## src/rtl/data_mem_adapter_pkg.sv

```systemverilog
// Shared types for the data-memory adapter: access size encoding and the
// alignment rule used when a core request is first seen.
package data_mem_adapter_pkg;

  typedef enum logic [1:0] {
    ACC_BYTE = 2'd0,
    ACC_HALF = 2'd1,
    ACC_WORD = 2'd2
  } DataAccess;

  // Halves need an even address, words a multiple of four; bytes never fault.
  function automatic logic is_misaligned(DataAccess acc, logic [1:0] lo);
    case (acc)
      ACC_HALF: return lo[0];
      ACC_WORD: return |lo;
      default:  return 1'b0;
    endcase
  endfunction

endpackage

```

## src/rtl/data_mem_adapter_aligner.sv

```systemverilog
// Combinational lane logic: store replication, byte enables and load
// shift/extension for a 32-bit memory word.
module data_lane_aligner
  import data_mem_adapter_pkg::*;
(
  input  DataAccess   access,
  input  logic [1:0]  addr_lo,
  input  logic        is_unsigned,
  input  logic [31:0] wr_data,
  input  logic [31:0] rd_word,
  output logic [31:0] wr_lanes,
  output logic [3:0]  byte_en,
  output logic [31:0] rd_data
);

  logic [31:0] rd_shift;

  always_comb begin
    rd_shift = rd_word >> {addr_lo, 3'b000};
    wr_lanes = wr_data;
    byte_en  = 4'b1111;
    rd_data  = rd_shift;
    case (access)
      ACC_BYTE: begin
        wr_lanes = {4{wr_data[7:0]}};
        byte_en  = 4'b0001 << addr_lo;
        rd_data  = is_unsigned ? {24'd0, rd_shift[7:0]}
                               : {{24{rd_shift[7]}}, rd_shift[7:0]};
      end
      ACC_HALF: begin
        wr_lanes = {2{wr_data[15:0]}};
        byte_en  = 4'b0011 << addr_lo;
        rd_data  = is_unsigned ? {16'd0, rd_shift[15:0]}
                               : {{16{rd_shift[15]}}, rd_shift[15:0]};
      end
      default: ;
    endcase
  end

endmodule

```

## src/rtl/data_mem_adapter.sv

```systemverilog
// Core-to-memory load/store adapter: IDLE -> ACCESS -> DONE handshake with
// alignment checking, lane steering and an ack timeout.
module data_mem_adapter
  import data_mem_adapter_pkg::*;
#(
  parameter int DATA_WIDTH = 32,
  parameter int ADDR_WIDTH = 32,
  parameter int TIMEOUT    = 255
) (
  input  logic                  i_clock,
  input  logic                  i_reset,
  input  logic [ADDR_WIDTH-1:0] i_addr,
  input  DataAccess             i_access,
  input  logic                  i_unsigned,
  input  logic                  i_wrEnable,
  input  logic                  i_rdEnable,
  input  logic [DATA_WIDTH-1:0] i_wrData,
  output logic [DATA_WIDTH-1:0] o_rdData,
  output logic                  o_busy,
  output logic                  o_misaligned,
  output logic                  o_timeout,
  output logic [ADDR_WIDTH-1:0] o_memAddr,
  output logic [3:0]            o_memByteEn,
  output logic [DATA_WIDTH-1:0] o_memWrData,
  output logic                  o_memWrEnable,
  output logic                  o_memReq,
  input  logic                  i_memAck,
  input  logic [DATA_WIDTH-1:0] i_memRdData
);

  localparam int CNT_W = $clog2(TIMEOUT + 1);

  typedef enum logic [1:0] {S_IDLE, S_ACCESS, S_DONE} state_e;

  state_e                state_q, state_d;
  logic [CNT_W-1:0]      cnt_q, cnt_d;
  logic [1:0]            addr_lo_q, addr_lo_d;
  DataAccess             access_q, access_d;
  logic                  unsigned_q, unsigned_d;
  logic [DATA_WIDTH-1:0] rd_data_q, rd_data_d;
  logic [ADDR_WIDTH-1:0] mem_addr_q, mem_addr_d;
  logic [DATA_WIDTH-1:0] mem_wr_data_q, mem_wr_data_d;
  logic [3:0]            mem_be_q, mem_be_d;
  logic                  mem_req_q, mem_req_d;
  logic                  mem_we_q, mem_we_d;
  logic                  misaligned_q, misaligned_d;
  logic                  timeout_q, timeout_d;

  logic        req, misalign;
  DataAccess   al_access;
  logic [1:0]  al_lo;
  logic        al_uns;
  logic [31:0] al_wr_lanes, al_rd_data;
  logic [3:0]  al_be;

  assign req      = i_wrEnable | i_rdEnable;
  assign misalign = is_misaligned(i_access, i_addr[1:0]);

  // Store side is needed while accepting in IDLE, load side only in ACCESS.
  assign al_access = (state_q == S_IDLE) ? i_access     : access_q;
  assign al_lo     = (state_q == S_IDLE) ? i_addr[1:0]  : addr_lo_q;
  assign al_uns    = (state_q == S_IDLE) ? i_unsigned   : unsigned_q;

  data_lane_aligner u_aligner (
    .access      (al_access),
    .addr_lo     (al_lo),
    .is_unsigned (al_uns),
    .wr_data     (i_wrData),
    .rd_word     (i_memRdData),
    .wr_lanes    (al_wr_lanes),
    .byte_en     (al_be),
    .rd_data     (al_rd_data)
  );

  always_comb begin
    state_d       = state_q;
    cnt_d         = cnt_q;
    addr_lo_d     = addr_lo_q;
    access_d      = access_q;
    unsigned_d    = unsigned_q;
    rd_data_d     = rd_data_q;
    mem_addr_d    = mem_addr_q;
    mem_wr_data_d = mem_wr_data_q;
    mem_be_d      = mem_be_q;
    mem_req_d     = mem_req_q;
    mem_we_d      = mem_we_q;
    misaligned_d  = 1'b0;
    timeout_d     = 1'b0;
    case (state_q)
      S_IDLE: begin
        if (req && misalign) begin
          misaligned_d = 1'b1;
        end else if (req) begin
          state_d       = S_ACCESS;
          cnt_d         = '0;
          addr_lo_d     = i_addr[1:0];
          access_d      = i_access;
          unsigned_d    = i_unsigned;
          mem_addr_d    = {i_addr[ADDR_WIDTH-1:2], 2'b00};
          mem_wr_data_d = al_wr_lanes;
          mem_be_d      = al_be;
          mem_we_d      = i_wrEnable;
          mem_req_d     = 1'b1;
        end
      end
      S_ACCESS: begin
        // Ack is tested first so it wins over an expiring counter.
        if (i_memAck) begin
          state_d   = S_DONE;
          mem_req_d = 1'b0;
          mem_we_d  = 1'b0;
          mem_be_d  = 4'b0000;
          if (!mem_we_q) rd_data_d = al_rd_data;
        end else if (cnt_q == CNT_W'(TIMEOUT - 1)) begin
          state_d   = S_DONE;
          mem_req_d = 1'b0;
          mem_we_d  = 1'b0;
          mem_be_d  = 4'b0000;
          rd_data_d = '0;
          timeout_d = 1'b1;
        end else begin
          cnt_d = cnt_q + CNT_W'(1);
        end
      end
      default: state_d = S_IDLE;
    endcase
  end

  always_ff @(posedge i_clock) begin
    if (!i_reset) begin
      state_q      <= S_IDLE;
      cnt_q        <= '0;
      rd_data_q    <= '0;
      mem_be_q     <= 4'b0000;
      mem_req_q    <= 1'b0;
      mem_we_q     <= 1'b0;
      misaligned_q <= 1'b0;
      timeout_q    <= 1'b0;
    end else begin
      state_q      <= state_d;
      cnt_q        <= cnt_d;
      rd_data_q    <= rd_data_d;
      mem_be_q     <= mem_be_d;
      mem_req_q    <= mem_req_d;
      mem_we_q     <= mem_we_d;
      misaligned_q <= misaligned_d;
      timeout_q    <= timeout_d;
    end
    addr_lo_q     <= addr_lo_d;
    access_q      <= access_d;
    unsigned_q    <= unsigned_d;
    mem_addr_q    <= mem_addr_d;
    mem_wr_data_q <= mem_wr_data_d;
  end

  assign o_busy        = (state_q == S_ACCESS) || ((state_q == S_IDLE) && req && !misalign);
  assign o_rdData      = rd_data_q;
  assign o_misaligned  = misaligned_q;
  assign o_timeout     = timeout_q;
  assign o_memAddr     = mem_addr_q;
  assign o_memByteEn   = mem_be_q;
  assign o_memWrData   = mem_wr_data_q;
  assign o_memWrEnable = mem_we_q;
  assign o_memReq      = mem_req_q;

endmodule

```

## config.mk

```make
export PLATFORM = ihp-sg13g2
export DESIGN_NAME = data_mem_adapter
export DESIGN_NICKNAME = d
export VERILOG_FILES = /design/src/rtl/data_mem_adapter_pkg.sv /design/src/rtl/data_mem_adapter_aligner.sv /design/src/rtl/data_mem_adapter.sv
export SDC_FILE = /design/constraint.sdc
export NUM_CORES = 1
export LEC_CHECK = 0
export ABC_CLOCK_PERIOD_IN_PS = 2200
export BUFFER_PORTS_ARGS = -buffer_cell sg13g2_buf_2
export CAP_MARGIN = 5
export CELL_PAD_IN_SITES_DETAIL_PLACEMENT = 1
export CELL_PAD_IN_SITES_GLOBAL_PLACEMENT = 1
export CORE_ASPECT_RATIO = 1.4
export CORE_MARGIN = 24
export CORE_UTILIZATION = 25
export CTS_CLUSTER_SIZE = 6
export DETAILED_ROUTE_END_ITERATION = 16
export GPL_TIMING_DRIVEN = 0
export PLACE_DENSITY_LB_ADDON = 0.1
export SETUP_SLACK_MARGIN = 0.02
export SLEW_MARGIN = 40
export SYNTH_ARGS = -nofsm -noshare
export SYNTH_HDL_FRONTEND = slang
export SYNTH_SLANG_ARGS = --single-unit
```

## constraint.sdc

```tcl
create_clock -name i_clock -period 2.2 [get_ports i_clock]
set_input_delay 0.11 -clock i_clock [delete_from_list [all_inputs] [get_ports i_clock]]
set_output_delay 0.11 -clock i_clock [all_outputs]
set_load 0.01 [all_outputs]
```

==> results of run 1 <==
## sequential cells by signal, summed over array words and instances, names as in the netlist, 2 cells and up
signal and flops:
o_memAddr 30, o_rdData 32, access_q 2, o_memByteEn 4, o_memWrData 32, cnt_q 8
state_q 2, addr_lo_q 2
## cell type report
class / instances / area (µm²) / share of cell area
clock inverters: 11 / 59.9 / 0.00347
plain buffers: 62 / 562 / 0.0326
repair buffers: 318 / 3290 / 0.191
tie cells: 119 / 864 / 0.0501
flip-flops and latches: 117 / 5730 / 0.332
inverters: 26 / 142 / 0.00820
multi-input cells: 445 / 5090 / 0.295
clock buffers: 49 / 1500 / 0.0872
## synthesized netlist by cell type (17+ instances only)
master	count
a21oi_1	31
a221oi_1	42
and2_1	31
buf_1	38
buf_2	18
dfrbpq_1	117
inv_1	26
mux2_1	69
nand2_1	51
nand3_1	37
nor2_1	17
nor2b_1	35
o21ai_1	66
## cells by family (layout without fill, tap and decap cells)
kind of cell,Yosys count,after routing,share of synthesized area
AOI/OAI and AO/OA,151,151,0.141
DFF,117,117,0.496
muxes,77,77,0.135
other,2,119,0.00126
and+or+nand+nor,217,217,0.165
buffers and inverters,88,466,0.0610
## stage by stage
stage / hold slack [ns] / util / cells
after global placement: 0.272 / 0.315 / 973
after floorplan: 0.209 / - / 769
after global routing: 0.00491 / 0.381 / 1147
after detailed placement: 0.276 / 0.322 / 1020
after CTS: 0.00795 / 0.381 / 1147
final: 0.0174 / 0.381 / 1147
## metal layers
metal | wire, µm | part of all wire | vias to the layer above
Metal1 | - | - | 3313
Metal2 | 20400 | 0.53 | 2951
Metal3 | 17600 | 0.46 | 49
Metal4 | 372 | 0.0097 | 0
Metal5 | 0 | 0 | -
## placed cells by master (no fill, tap or decap), types with 3 or more instances in the layout
| master | synthesis | final |
|---|---|---|
| nor2b_1 | 35 | 35 |
| buf_16 | 0 | 16 |
| nand4_1 | 12 | 12 |
| o21ai_1 | 66 | 66 |
| a21oi_1 | 31 | 31 |
| nor2_1 | 17 | 17 |
| buf_8 | 4 | 37 |
| buf_1 | 38 | 82 |
| nand3b_1 | 3 | 3 |
| dfrbpq_1 | 117 | 117 |
| nor3_1 | 12 | 12 |
| tiehi | 1 | 117 |
| nand2_1 | 51 | 51 |
| dlygate4sd3_1 | 0 | 67 |
| nand2b_1 | 8 | 8 |
| or2_1 | 3 | 3 |
| buf_2 | 18 | 225 |
| mux2_1 | 69 | 69 |
| a221oi_1 | 42 | 42 |
| nor4_1 | 3 | 3 |
| inv_1 | 26 | 37 |
| a22oi_1 | 9 | 9 |
| mux4_1 | 8 | 8 |
| nand3_1 | 37 | 37 |
| and2_1 | 31 | 31 |
## final timing paths
kind                                       from               to  slack, ns  depth (start not counted)
worst max register to register       state_q[0]     o_rdData[29]       0.26                         10
worst max-delay path                 state_q[0]     o_rdData[29]       0.26                         10
worst min register to register  o_memWrData[26]  o_memWrData[26]       0.28                          2
worst min-delay path               i_wrData[31]  o_memWrData[31]       0.02                          3
## where the power goes
part           internal [mW]  switching [mW]
Sequential              3.29           0.106
Clock                   2.17           0.908
Combinational          0.674           0.718
## worst register-to-register path: cells and delay by family, from the launching register on
| kind | cells | stage delay [ns] |
|---|---|---|
| AOI/OAI and AO/OA | 3 | 0.50 |
| buffers and inverters | 5 | 0.68 |
| DFF | 1 | 0.24 |
| muxes | 1 | 0.25 |
| and+or+nand+nor | 1 | 0.14 |
## repair_timing
action / 4_1_cts / 5_1_grt
gates resized for setup: 1 / 2
endpoints found under the setup margin: 1 / 18
hold buffers: 67 / 0
pin swaps: 0 / 0
endpoints found under the hold margin: 69 / 0
==> run_results.csv, run 1 <==
group,metric,value,unit
layout,nFillCells,3198,
die,chipHeight,302,µm
clock_tree,clk_path_buf_depth,3,
grt,use_metal4,0,
grt,globalRoute.busiestLayer,"Metal2",
timing,finalSetupTns,0,ns
critical_path,worstPathArrival,2.16,ns
die,nWellTaps,0,
clock_tree,clk_pin_slew_worst_paths,0.03,ns
grt,grt_pass1_wl,56200,µm
grt,grt_util_all_layers,0.0744,
synth,synth_top_area_share,0.496,
hold_path,min_path_type,"in -> reg",
grt,grt_max_degree,17,
timing,final-setup-viol-count,0,
die,start_util,0.255,
clock_tree,cts_setup_buffers,0,
synth,ys_seq_area_frac,0.496,
timing,fin_skew,0.00579,ns
drt,finalWirelength,38300,µm
grt,overflow,0,
drt,detail-route-antenna-nets,0,
critical_path,cp_max_fo,8,
timing,worst_slack,0.259,ns
place,routabilityCongestion,0.545,
die,die_w,230,µm
critical_path,worstPathCellList,"or2_2 -> buf_8 -> buf_2 -> mux2_1 -> a221oi_1 -> buf_2 -> buf_8 -> buf_1 -> a221oi_1 -> a221oi_1",
drt,vias_per_cell,5.50,
place,portBuffers,204,
critical_path,critPathBufInv,5,
clock_tree,clock-sinks,117,
timing,period_needed,1.94,ns
layout,drive_above_1_share,0.248,
clock_tree,cts_tree,"done",
critical_path,max_stage_delay,0.24,ns
drt,drt-pass1-iter-count,4,
synth,synth_area_leaders,"dfrbpq_1, mux2_1, a221oi_1",
clock_tree,h-tree-depth,5,
synth,avgSynthCellArea,17.7,µm²
critical_path,crit_type,"reg -> reg",
timing,period_share,0.882,
clock_tree,cts_root_buf,"buf_8",
layout,antenna-diode-count,0,
synth,synthCells,652,
clock_tree,numCtsBuffers,49,
grt,metal2_usage,0.182,
timing,max_freq,0.515,GHz
grt,antenna_found_initial,0,
critical_path,cp.required,2.42,ns
critical_path,crit_slowest_cell,"dfrbpq_1",
layout,fin_nets,1242,
layout,final_area,17200,µm²
power,vdd_drop_max,24000,µV
die,core,45300,µm²
drt,vias,6313,
run,maxCapViolCount,0,
power,finalPower,7.87,mW
place,dp_hpwl,30200,µm
die,io_pins,209,
synth,synth_top_area_cell,"dfrbpq_1",
critical_path,crit_path_end_kind,"flip-flop",
synth,synthDistinctLibCells,32,
synth,synth-seq-cells,117,
critical_path,crit_top_cell,"a221oi_1",
drt,drc,0,
drt,first_iter_violations,265,
run_status,violations,"fanout limit",
timing,hold_viol,0,
grt,grt_use_metal3,0.122,
drt,wl_per_cell,33.4,µm
timing,rsz0062_at_grt,"false",
critical_path,critPathLaunchType,"flip-flop",
synth,yosysWarnings,1,
timing,relSlewSlack,0.849,
run_status,status,"complete, but fails checks",
die,num_rows,66,
critical_path,cp_top_family,"buffers and inverters",
place,post_dp_cell_area,14600,µm²
clock_tree,worstSkewPairLatency,0.37,ns
timing,slew_viol_final,0,
die,die_area,69400,µm²
power,p_leak,1780,nW
layout,syn2layout_area_growth,49.4,%
power,powerDensity,456,nW/µm²
timing,fanout_violations,1,
timing,worst_slew_pin_slew,0.378,ns
synth,synth-main-ff-cell,"dfrbpq_1",
synth,synth_area,11500,µm²
grt,grt_pass1_vias,7209,
place,preCtsSetupSlack,0.0297,ns
(Power assumes the default switching activity.)
==> inputs of run 2 (changes only) <==
Settings changed: ABC_CLOCK_PERIOD_IN_PS 2200 to 2000.
Clock period 2.2 ns to 2 ns, I/O delays scaled along.
==> run 2 against run 1 <==
  * The run still ends with fanout limit unresolved
  * Combinational power grew 11%
  * Register-to-register slack worse by 0.09 ns
  * Count of clock-buffer cells in the layout unchanged
  * First-iteration DRC count rose by 7.2%
  * Maximum frequency grew 5.8%
  * Sequential cell count is the same
  * Critical path type unchanged
==> run_results.csv, run 2 (synthesis gave the netlist of run 1 again) <==
group,metric,value,unit
run_status,status,"complete, but fails checks",
run_status,violations,"fanout limit",
critical_path,max_stage_delay,0.22,ns
layout,seq_area,5730,µm²
critical_path,cp_max_fo,8,
grt,grt_util_all_layers,0.0745,
power,p_leak,1770,nW
layout,final_common_cell,"buf_2",
place,routabilityCongestion,0.545,
power,clkPwrFrac,0.390,
timing,fin_skew,0.00530,ns
die,die_area,69400,µm²
grt,grt_max_degree,17,
drt,finalWirelength,38400,µm
layout,antenna-diode-count,0,
power,p_int,6.76,mW
timing,fanout_violations,1,
die,start_util,0.255,
power,swShare,0.220,
grt,grt_pass1_vias,7224,
timing,worst_slew_pin_slew,0.377,ns
place,dp_hpwl,30200,µm
clock_tree,clk_path_buf_depth,3,
clock_tree,clock-sinks,117,
grt,antenna_found_initial,0,
critical_path,worstPathArrival,2.08,ns
critical_path,cp_top_family,"buffers and inverters",
timing,relSlewSlack,0.850,
timing,rsz0062_at_grt,"true",
place,portBuffers,204,
layout,fin_nets,1247,
critical_path,critPathBufInv,6,
timing,slew_viol_final,0,
hold_path,hp-start,"i_reset",
drt,vias_per_cell,5.46,
timing,period_share,0.917,
timing,final-setup-viol-count,0,
drt,drc,0,
critical_path,crit_type,"reg -> reg",
layout,drive_above_1_share,0.255,
critical_path,crit_slowest_cell,"dfrbpq_1",
drt,wl_per_cell,33.3,µm
critical_path,worst_r2r_endpoint,"o_memByteEn[2]",
timing,hold_viol,0,
run,maxCapViolCount,0,
power,power_frac_comb,0.178,
die,nWellTaps,0,
grt,overflow,0,
layout,multi_input_area,5100,µm²
layout,final_area,17300,µm²
drt,vias,6291,
die,io_pins,209,
drt,drt-pass1-iter-count,4,
hold_path,worstHoldPathCells,4,
timing,finalSetupTns,0,ns
drt,first_iter_violations,284,
critical_path,r2r-start,"state_q[1]",
die,core,45300,µm²
place,post_dp_cell_area,14600,µm²
clock_tree,clk_pin_slew_worst_paths,0.03,ns
layout,syn2layout_area_growth,50.1,%
hold_path,min_path_type,"in -> reg",
die,chipHeight,302,µm
drt,detail-route-antenna-nets,0,
critical_path,r2r_setup_slack,0.17,ns
layout,final_cell_mix,"buf_2, tiehi, dfrbpq_1",
hold_path,hold_end,"o_rdData[16]",
critical_path,r2r_cells,11,
critical_path,crit_path_end_kind,"flip-flop",
clock_tree,worstSkewPairLatency,0.37,ns
clock_tree,numCtsBuffers,49,
critical_path,worstPathCellList,"or2_2 -> buf_8 -> buf_2 -> buf_2 -> buf_2 -> mux2_1 -> buf_2 -> buf_2 -> a21oi_1 -> a21o_1 -> o21ai_1",
clock_tree,cts_root_buf,"buf_8",
critical_path,cp.required,2.25,ns
timing,max_freq,0.545,GHz
clock_tree,cts_tree,"done",
power,powerDensity,500,nW/µm²
layout,nFillCells,3195,
die,num_rows,66,
critical_path,critPathLaunchType,"flip-flop",
die,die_w,230,µm
power,p_sw,1.90,mW
grt,grt_pass1_wl,56300,µm
timing,period_needed,1.83,ns
power,vdd_drop_max,26300,µV
clock_tree,h-tree-depth,5,
critical_path,crit_top_cell,"buf_2",
power,power_frac_seq,0.432,
[run 2: worst max path at each step]
stage | startpoint | cells past startpoint | endpoint
finish | state_q[1] | 11 | o_memByteEn[2]
global route | state_q[1] | 11 | o_rdData[26]
CTS | state_q[0] | 10 | o_rdData[26]
detailed placement | state_q[0] | 11 | o_memByteEn[2]
global placement | state_q[0] | 8 | o_rdData[23]
floorplan | state_q[0] | 9 | o_rdData[21]
[run 2: metal layers]
layer | share of wire | vias to the layer above | track usage | routed length, µm
Metal1 | - | 3322 | - | -
Metal2 | 0.54 | 2932 | 0.182 | 20500
Metal3 | 0.46 | 37 | 0.122 | 17600
Metal4 | 0.0069 | 0 | 0 | 265
Metal5 | 0 | - | 0 | 0
[run 2: area by class of cell]
class	count	share of cell area
plain buffers	62	0.0328
clock buffers	49	0.0868
clock inverters	11	0.00346
inverters	26	0.00817
multi-input cells	445	0.294
flip-flops and latches	117	0.331
tie cells	119	0.0499
repair buffers	323	0.194
[run 2: power by group through the flow]
stage          logic [mW]  registers (mW)  clock network, mW
6_report             1.54            3.74               3.38
5_1_grt              1.71            3.77               3.58
4_1_cts              1.56            3.74               3.45
3_5_place_dp         1.47            3.76                  0
3_3_place_gp         1.40            3.75                  0
2_1_floorplan       0.720            3.81                  0
[run 2: through the flow]
step / worst slack [ns] / power [mW] / util / hold WS (ns) / std cells
after detailed placement: -0.170 / 5.23 / 0.322 / 0.276 / 1020
final: 0.165 / 8.66 / 0.383 / 0.0466 / 1152
after floorplan: 0.678 / 4.53 / - / 0.199 / 769
after global placement: 0.360 / 5.15 / 0.315 / 0.272 / 973
after global routing: 0.0194 / 9.06 / 0.383 / 0.0572 / 1152
after CTS: 0.0539 / 8.75 / 0.381 / 0.0368 / 1148
[run 2: timing repair]
item,4_1_cts,5_1_grt
setup buffers,0,4
endpoints found under the hold margin,70,0
hold buffers,68,0
setup endpoints to repair,30,40
pin swaps,0,1
resized for setup,4,10
[run 2: tightest hold or removal path: stages]
cell and delay, ns:
buf_2 0.07, inv_1 0.05, buf_1 0.11, a221oi_1 0.05
==> inputs of run 3 (changes only) <==
Settings changed: ABC_CLOCK_PERIOD_IN_PS 2000 to 2050.
Clock period 2 ns to 2.05 ns, I/O delays scaled along.
==> run 3 against run 2 <==
  * Global-route usage hardly changed
  * Highest routed layer is now Metal5
  * Count of clock-buffer cells in the layout stayed put
  * The flow still finishes with violations (fanout limit)
  * Combinational power is 3% lower
  * Largest cell class unchanged
  * Sequential share of layout area hardly changed
  * Non-clock buffer count stayed put
  * Core utilization hardly changed
==> run_results.csv, run 3 (synthesis gave the netlist of run 1 again) <==
group,metric,value,unit
run,maxCapViolCount,0,
drt,drt-pass1-iter-count,4,
die,die_area,69400,µm²
critical_path,r2r_setup_slack,0.18,ns
critical_path,crit_path_end_kind,"flip-flop",
clock_tree,clk_pin_slew_worst_paths,0.03,ns
die,num_rows,66,
die,io_pins,209,
power,vdd_drop_max,25700,µV
grt,overflow,0,
critical_path,cp_top_family,"buffers and inverters",
timing,fin_skew,0.00599,ns
hold_path,hp-start,"i_reset",
die,core,45300,µm²
layout,drive_above_1_share,0.253,
critical_path,critPathLaunchType,"flip-flop",
power,power_frac_seq,0.431,
layout,fin_nets,1247,
drt,first_iter_violations,265,
critical_path,cp.required,2.28,ns
drt,vias_per_cell,5.49,
die,chipHeight,302,µm
die,nWellTaps,0,
grt,grt_max_degree,17,
clock_tree,numCtsBuffers,49,
critical_path,crit_top_cell,"buf_2",
timing,rsz0062_at_grt,"true",
layout,nFillCells,3200,
drt,metal4WireLength,268,µm
layout,stdcell_count,1152,
clock_tree,cts_root_buf,"buf_8",
critical_path,crit_slowest_cell,"buf_1",
hold_path,min_path_type,"in -> reg",
timing,hold_viol,0,
grt,grt_pass1_vias,7211,
layout,final_area,17300,µm²
layout,antenna-diode-count,0,
critical_path,crit_type,"reg -> reg",
die,die_w,230,µm
power,p_sw,1.86,mW
power,swShare,0.220,
clock_tree,worstSkewPairLatency,0.37,ns
timing,period_share,0.912,
timing,max_freq,0.535,GHz
clock_tree,clk_path_buf_depth,3,
critical_path,cp_max_fo,8,
layout,final_common_cell,"buf_2",
run_status,violations,"fanout limit",
grt,grt_pass1_wl,56200,µm
power,power_frac_comb,0.178,
place,routabilityCongestion,0.545,
timing,worst_slew_pin_slew,0.377,ns
clock_tree,h-tree-depth,5,
layout,syn2layout_area_growth,50.0,%
critical_path,worstPathArrival,2.11,ns
critical_path,critPathBufInv,6,
drt,detail-route-antenna-nets,0,
die,start_util,0.255,
critical_path,max_stage_delay,0.24,ns
timing,slew_viol_final,0,
critical_path,critPathCapture,"o_memByteEn[3]",
run_status,status,"complete, but fails checks",
timing,fanout_violations,1,
timing,relSlewSlack,0.850,
place,placed_cells,1020,
power,p_leak,1770,nW
power,finalPower,8.45,mW
grt,antenna_found_initial,0,
drt,drc,0,
drt,wl_per_cell,33.3,µm
hold_path,worstHoldPathCells,4,
power,p_int,6.59,mW
critical_path,crit_start,"state_q[0]",
critical_path,r2r_cells,11,
grt,grt_util_all_layers,0.0745,
power,clkPwrFrac,0.391,
timing,period_needed,1.87,ns
critical_path,r2r-start,"state_q[0]",
timing,final-setup-viol-count,0,
drt,wirelength_metal2,20500,µm
place,post_dp_cell_area,14600,µm²
place,dp_hpwl,30200,µm
layout,final_cell_mix,"buf_2, dfrbpq_1, tiehi",
place,portBuffers,204,
layout,final_util,0.383,
drt,vias,6322,
critical_path,worst_r2r_endpoint,"o_memByteEn[3]",
critical_path,crit_cells,11,
drt,finalWirelength,38400,µm
critical_path,worstPathCellList,"or2_2 -> buf_8 -> buf_2 -> buf_2 -> buf_2 -> mux2_1 -> buf_1 -> buf_1 -> or2_1 -> a21oi_1 -> o21ai_1",
clock_tree,clock-sinks,117,
drt,wl_metal3,17600,µm
clock_tree,cts_tree,"done",
power,powerDensity,488,nW/µm²
[run 3: timing repair]
item | in CTS | in global routing
pin swaps | 0 | 1
gates resized for setup | 4 | 7
hold buffers | 67 | 1
setup buffers | 0 | 4
endpoints found under the hold margin | 69 | 1
gates cloned | 0 | 0
setup endpoints to repair | 20 | 18
[run 3: power by group through the flow]
stage | clock network (mW) | registers, mW | logic, mW
finish | 3.30 | 3.65 | 1.50
global route | 3.49 | 3.68 | 1.67
CTS | 3.36 | 3.65 | 1.52
detailed placement | 0 | 3.67 | 1.43
global placement | 0 | 3.66 | 1.37
floorplan | 0 | 3.72 | 0.702
[run 3: worst min-delay path by stage]
stage	end	slack, ns
global placement	o_memWrData[11]	0.27
CTS	o_memWrData[31]	0.0005
global route	o_rdData[4]	0.06
detailed placement	o_memWrData[15]	0.28
floorplan	o_memWrEnable	0.20
finish	o_rdData[16]	0.05
[run 3: final cells by class]
cell class | count | area, µm² | area share
plain buffers | 62 | 568 | 0.0328
clock buffers | 49 | 1500 | 0.0869
clock inverters | 11 | 59.9 | 0.00346
inverters | 26 | 142 | 0.00817
multi-input cells | 445 | 5100 | 0.294
flip-flops and latches | 117 | 5730 | 0.331
tie cells | 119 | 864 | 0.0499
repair buffers | 323 | 3350 | 0.194
[run 3: worst reg2reg max path, stage delays in order, from the launching register on]
cell	delay [ns]
dfrbpq_1	0.22
or2_2	0.17
buf_8	0.08
buf_2	0.14
buf_2	0.13
buf_2	0.14
mux2_1	0.16
buf_1	0.10
buf_1	0.24
or2_1	0.14
a21oi_1	0.08
o21ai_1	0.11
[run 3: through the flow]
step / setup slack, ns / hold slack [ns] / setup TNS [ns]
floorplan: 0.728 / 0.201 / 0
global placement: 0.410 / 0.272 / 0
detailed placement: -0.120 / 0.276 / -0.760
CTS: 0.104 / 0.000450 / 0
global route: 0.0228 / 0.0597 / 0
finish: 0.179 / 0.0490 / 0
[run 3: layer usage]
layer	global-route usage	vias to the layer above	part of all wire
Metal5	0	-	0.00042
Metal4	0	3	0.0070
Metal3	0.122	36	0.46
Metal2	0.182	2961	0.53
Metal1	-	3322	-
